$ cat config.mk
export PLATFORM = ihp-sg13g2
export DESIGN_NAME = spi_memory
export DESIGN_NICKNAME = d
export VERILOG_FILES = /design/src/rtl/spi_memory_pkg.sv /design/src/rtl/spi_input_conditioner.sv /design/src/rtl/spi_memory.sv
export SDC_FILE = /design/constraint.sdc
export NUM_CORES = 2
export LEC_CHECK = 0
export BUFFER_PORTS_ARGS = -buffer_cell sg13g2_buf_4
export CORE_MARGIN = 30
export CORE_UTILIZATION = 40
export CTS_CLUSTER_DIAMETER = 200
export CTS_CLUSTER_SIZE = 4
export DETAILED_ROUTE_END_ITERATION = 7
export PLACE_DENSITY_LB_ADDON = 0.1
export SYNTH_ARGS = -nofsm -noshare
export SYNTH_HDL_FRONTEND = slang
export SYNTH_HIERARCHICAL = 1
export SYNTH_SLANG_ARGS = --single-unit
$ cat constraint.sdc
create_clock -name clk -period 1.85 [get_ports clk]
set_input_delay 0.185 -clock clk [delete_from_list [all_inputs] [get_ports clk]]
set_output_delay 0.185 -clock clk [all_outputs]
set_load 0.01 [all_outputs]
$ cat src/rtl/spi_memory_pkg.sv
// rtl/spi_memory_pkg.sv - shared types and constants for the SPI byte memory
//
// Contents:
//   state_t          frame-level FSM states
//   ADDR_W, DATA_W   default address / data widths
//   RW_READ/RW_WRITE encoding of the R/W bit that follows the address
package spi_memory_pkg;

   localparam int ADDR_W = 7;
   localparam int DATA_W = 8;

   localparam logic RW_READ  = 1'b1;
   localparam logic RW_WRITE = 1'b0;

   typedef enum logic [2:0] {
      IDLE,
      GET_ADDR,
      WRITE,
      READ_LOAD,
      READ,
      DONE
   } state_t;

endpackage

$ cat src/rtl/spi_input_conditioner.sv
// rtl/spi_input_conditioner.sv - pin synchronizer with registered edge strobes
//
// Ports:
//   clk, rst_n   system clock, asynchronous active-low reset
//   pin          raw asynchronous input
//   level        synchronized level (SYNC_STAGES flops after the pin)
//   rise, fall   single-clk strobes, SYNC_STAGES+1 clk after the pin edge
// RST_VAL is the idle level of the pin, so leaving reset never fakes an edge.
module spi_input_conditioner #(
   parameter int   SYNC_STAGES = 2,
   parameter logic RST_VAL     = 1'b0
) (
   input  logic clk,
   input  logic rst_n,
   input  logic pin,
   output logic level,
   output logic rise,
   output logic fall
);

   logic [SYNC_STAGES-1:0] sync_q;
   logic                   prev_q;

   assign level = sync_q[SYNC_STAGES-1];

   always_ff @(posedge clk or negedge rst_n) begin
      if (!rst_n) begin
         sync_q <= {SYNC_STAGES{RST_VAL}};
         prev_q <= RST_VAL;
         rise   <= 1'b0;
         fall   <= 1'b0;
      end else begin
         sync_q[0] <= pin;
         for (int i = 1; i < SYNC_STAGES; i++) begin
            sync_q[i] <= sync_q[i-1];
         end
         prev_q <= level;
         rise   <= level & ~prev_q;
         fall   <= ~level & prev_q;
      end
   end

endmodule

$ cat src/rtl/spi_memory.sv
// rtl/spi_memory.sv - SPI-slave (mode 0) accessible byte memory
//
// Ports:
//   clk, rst_n   system clock (>= 8x SCLK), asynchronous active-low reset
//   sclk_pin     SPI clock, mode 0, asynchronous
//   cs_pin       chip select, active-low, asynchronous
//   miso_pin     serial data to master, MSB first
//   mosi_pin     serial data from master, MSB first
//   leds         low nibble of the last byte written or read
// Frame: A[ADDR_W-1:0], R/W (1 = read), D[DATA_W-1:0].
// Build option SPI_MEMORY_MISO_TRISTATE_EN: miso_pin floats (1'bz) when not
// reading instead of driving 0.
module spi_memory
   import spi_memory_pkg::*;
#(
   parameter int ADDR_W      = spi_memory_pkg::ADDR_W,
   parameter int DATA_W      = spi_memory_pkg::DATA_W,
   parameter int SYNC_STAGES = 2
) (
   input  logic       clk,
   input  logic       rst_n,
   input  logic       sclk_pin,
   input  logic       cs_pin,
   output logic       miso_pin,
   input  logic       mosi_pin,
   output logic [3:0] leds
);

   localparam int DEPTH = 2 ** ADDR_W;
   localparam int MAX_W = (ADDR_W > DATA_W) ? ADDR_W : DATA_W;
   localparam int CNT_W = $clog2(MAX_W + 1);

   // Last bit index of each phase: the header carries ADDR_W+1 bits
   localparam logic [CNT_W-1:0] ADDR_LAST = CNT_W'(ADDR_W);
   localparam logic [CNT_W-1:0] DATA_LAST = CNT_W'(DATA_W - 1);

   logic sclk_level, sclk_rise, sclk_fall;
   logic cs_level, cs_rise, cs_fall;
   logic mosi_level, mosi_rise, mosi_fall;

   spi_input_conditioner #(.SYNC_STAGES(SYNC_STAGES), .RST_VAL(1'b0)) u_sclk (
      .clk(clk), .rst_n(rst_n), .pin(sclk_pin),
      .level(sclk_level), .rise(sclk_rise), .fall(sclk_fall)
   );

   spi_input_conditioner #(.SYNC_STAGES(SYNC_STAGES), .RST_VAL(1'b1)) u_cs (
      .clk(clk), .rst_n(rst_n), .pin(cs_pin),
      .level(cs_level), .rise(cs_rise), .fall(cs_fall)
   );

   spi_input_conditioner #(.SYNC_STAGES(SYNC_STAGES), .RST_VAL(1'b0)) u_mosi (
      .clk(clk), .rst_n(rst_n), .pin(mosi_pin),
      .level(mosi_level), .rise(mosi_rise), .fall(mosi_fall)
   );

   // CS is handled by level, SCLK by strobes, MOSI by level only
   logic unused_strobes;
   assign unused_strobes = &{1'b0, sclk_level, cs_rise, mosi_rise, mosi_fall};

   state_t              state, state_next;
   logic [CNT_W-1:0]    bit_cnt;
   logic [ADDR_W-1:0]   addr_q;
   logic [DATA_W-1:0]   data_sr;
   logic [DATA_W-1:0]   out_sr;
   logic                first_fall;
   logic [DATA_W-1:0]   mem [DEPTH];
   logic [DATA_W-1:0]   wr_byte;
   logic                reading;

   // Byte as it stands once the current MOSI bit is included
   assign wr_byte = {data_sr[DATA_W-2:0], mosi_level};

   always_comb begin
      state_next = state;
      if (cs_level) begin
         // Deselect overrides everything, including a same-cycle SCLK edge
         state_next = IDLE;
      end else begin
         case (state)
            IDLE:      if (cs_fall) state_next = GET_ADDR;
            GET_ADDR:  if (sclk_rise && bit_cnt == ADDR_LAST)
                          state_next = (mosi_level == RW_READ) ? READ_LOAD : WRITE;
            READ_LOAD: state_next = READ;
            READ:      if (sclk_rise && bit_cnt == DATA_LAST) state_next = DONE;
            WRITE:     if (sclk_rise && bit_cnt == DATA_LAST) state_next = DONE;
            DONE:      state_next = DONE;
            default:   state_next = IDLE;
         endcase
      end
   end

   always_ff @(posedge clk or negedge rst_n) begin
      if (!rst_n) begin
         state      <= IDLE;
         bit_cnt    <= '0;
         addr_q     <= '0;
         data_sr    <= '0;
         out_sr     <= '0;
         first_fall <= 1'b0;
         leds       <= '0;
         for (int i = 0; i < DEPTH; i++) begin
            mem[i] <= '0;
         end
      end else begin
         state <= state_next;

         // Every phase starts counting from zero
         if (state_next != state) begin
            bit_cnt <= '0;
         end else if (sclk_rise && (state == GET_ADDR || state == WRITE || state == READ)) begin
            bit_cnt <= bit_cnt + CNT_W'(1);
         end

         case (state)
            GET_ADDR: begin
               // The final header bit is R/W, so it never enters the address
               if (sclk_rise && bit_cnt != ADDR_LAST) begin
                  addr_q <= {addr_q[ADDR_W-2:0], mosi_level};
               end
            end
            READ_LOAD: begin
               if (!cs_level) begin
                  out_sr     <= mem[addr_q];
                  leds       <= mem[addr_q][3:0];
                  first_fall <= 1'b1;
               end
            end
            READ: begin
               // D7 is already on the line; the first fall only presents it
               if (sclk_fall) begin
                  if (first_fall) begin
                     first_fall <= 1'b0;
                  end else begin
                     out_sr <= out_sr << 1;
                  end
               end
            end
            WRITE: begin
               if (sclk_rise) begin
                  data_sr <= wr_byte;
                  if (bit_cnt == DATA_LAST && !cs_level) begin
                     mem[addr_q] <= wr_byte;
                     leds        <= wr_byte[3:0];
                  end
               end
            end
            default: begin
            end
         endcase
      end
   end

   assign reading = (state == READ_LOAD) || (state == READ);

`ifdef SPI_MEMORY_MISO_TRISTATE_EN
   assign miso_pin = reading ? out_sr[DATA_W-1] : 1'bz;
`else
   assign miso_pin = reading & out_sr[DATA_W-1];
`endif

endmodule

==> results.toml <==
[logic_synthesis]
syn_avg_cell_area_um2 = 24.1
syn_area_um2 = 95600
yosys_warnings = 6
synth_nets = 3970
syn_inst = 3965

[grt]
antenna_found_initial = 1
grt.total_usage_pct = 10.5
grt_pass1_vias = 38875
grt_max_degree = 17
grt_pass1_wl_um = 351000
overflow = 0

[routing]
route.detailed.drc = 0
wirelength_metal2_um = 124000
ant_nets = 0
drt_iter0_markers = 1814
drt-pass1-iter-count = 6
top_layer = "Metal5"
num_vias = 35487
viasPerCell = 7.06
wl_metal3_um = 119000
wl_per_cell_um = 49.7
wl_metal4_um = 5730
totalWireLength_um = 250000

[layout]
area_growth_pct = 26.1
antenna_cells = 0
layout_commonest_cell = "mux2_1"
final_cell_mix = "1224 x mux2_1, 1066 x dfrbpq_1, 522 x buf_1"
finalNetCount = 4996
drive_gt1_share_pct = 23.7

[floorplanning]
die-width_um = 549
core-area_um2 = 238000
die_height_um = 549
die-area_um2 = 301000
start_util_pct = 40.1
tap_cells = 0
ioPinCount = 10
rows = 129

[placed_design]
pre_cts_slack_ns = -0.333
place.port_buffers = 9
globalplace.congestion = 0.490
hpwl_um = 185000

[cts]
path_clk_slew_ns = 0.02
ctsRootBufferMaster = "buf_16"
clock_sinks = 1069
cts_made_buffers = 349
clock_path_buffers = 4
htree_levels = 6
cts_tree = "built"
clock_latency_ns = 0.45

[setup_path]
start_kind = "register"
crit_start = "addr_q[1]$_DFFE_PN0P_"
cp_max_fo = 8
r2r_cells = 11
crit_path_end = "out_sr[7]$_DFFE_PN0P_"
end_kind = "register"
cp.required_ns = 2.16
r2r_setup_slack_ns = -0.15
regToRegEndpoint = "out_sr[7]$_DFFE_PN0P_"
r2r_start = "addr_q[1]$_DFFE_PN0P_"
crit_type = "reg -> reg"
crit_arrival_ns = 2.32

[power_and_ir_drop]
p_leak_nw = 8550
powerDensity_nw_per_um2 = 668
irDropWorstVdd_mv = 22.5

[timing]
slew_headroom_pct = 73.1
hold_viol_final = 0
worstMarginPinSlew_ns = 0.675
finalCritPeriodShare_pct = 108
fanout_violations = 1
setup_viol = 10
fin_worst_skew_ns = 0.0195
rsz0062_at_grt = "yes"
clock.fmax_mhz = 499
setup_slack_ns = -0.154
min_period_ns = 2.00
slew_violations = 0
finalSetupTns_ns = -0.711

[worst_hold_path]
min_from = "u_mosi/sync_q[0]$_DFF_PN0_"
worstHoldPathCells = 0
hp-class = "reg -> reg"

[job]
max-cap-violations = 0

[status]
violations = "max-fanout violations, negative setup slack"
outcome = "complete, but fails checks"
## critical path: stages (launching register included)
cell and delay (ns):
dfrbpq_2 0.19, buf_8 0.10, nor2b_1 0.12, buf_2 0.16
buf_8 0.12, a22oi_1 0.11, nand4_1 0.25, a22oi_1 0.24
o21ai_1 0.18, buf_2 0.15, nor4_2 0.14, a22oi_1 0.10
## layer usage
metal	vias up	global-route usage, %
Metal5	-	0.0667
Metal4	21	0.258
Metal3	578	18.3
Metal2	17503	24.0
Metal1	17385	-
## worst min path at each step
stage | endpoint | slack, ns
after floorplan | u_cs/sync_q[1]$_DFF_PN1_ | 0.18
after global placement | u_mosi/sync_q[1]$_DFF_PN0_ | 0.18
after detailed placement | u_sclk/sync_q[1]$_DFF_PN0_ | 0.18
after CTS | u_mosi/sync_q[0]$_DFF_PN0_ | 0.08
after global routing | u_sclk/sync_q[0]$_DFF_PN0_ | 0.06
final | u_mosi/sync_q[1]$_DFF_PN0_ | 0.19
## cell type report
cell class	count	area [um2]
Multi-Input combinational cell	2384	35800
Timing Repair Buffer	1158	14800
Inverter	29	163
Sequential cell	1069	52400
Clock buffer	385	17500
Clock inverter	2	12.7
Fill cell	12394	118000
## report_power, final
| group | internal (mW) | total [mW] | switching [mW] |
|---|---|---|---|
| Sequential | 31.4 | 31.4 | 0.0334 |
| Combinational | 3.94 | 8.40 | 4.46 |
| Clock | 30.1 | 40.7 | 10.5 |
| Total | 65.5 | 80.5 | 15.0 |
## flip-flops by register name, indices dropped and copies added (netlist names)
register,count
mem,1024
out_sr,8
addr_q,7
data_sr,7
bit_cnt,4
leds,4
state,3
u_cs/sync_q,2
u_mosi/sync_q,2
u_sclk/sync_q,2
first_fall,1
u_cs/fall,1
u_cs/prev_q,1
u_sclk/fall,1
u_sclk/prev_q,1
u_sclk/rise,1
## per-stage QoR
| stage | area (um2) | util, % | cells | hold WS (ns) | power, mW |
|---|---|---|---|---|---|
| floorplan | 95600 | - | 3965 | 0.184 | 35.6 |
| global placement | 102000 | 42.7 | 4592 | 0.184 | 39.5 |
| detailed placement | 102000 | 42.7 | 4593 | 0.184 | 39.4 |
| CTS | 120000 | 50.4 | 5011 | 0.0764 | 80.5 |
| global route | 121000 | 50.6 | 5027 | 0.0570 | 82.2 |
| finish | 121000 | 50.6 | 5027 | 0.189 | 80.5 |
## what timing repair did
action / in CTS / in global routing
endpoints found under the hold margin: 5 / 0
hold buffers: 4 / 0
pin swaps: 61 / 33
setup endpoints to repair: 22 / 175
setup buffers: 32 / 18
resized for setup: 93 / 28
(Power assumes the default switching activity.)
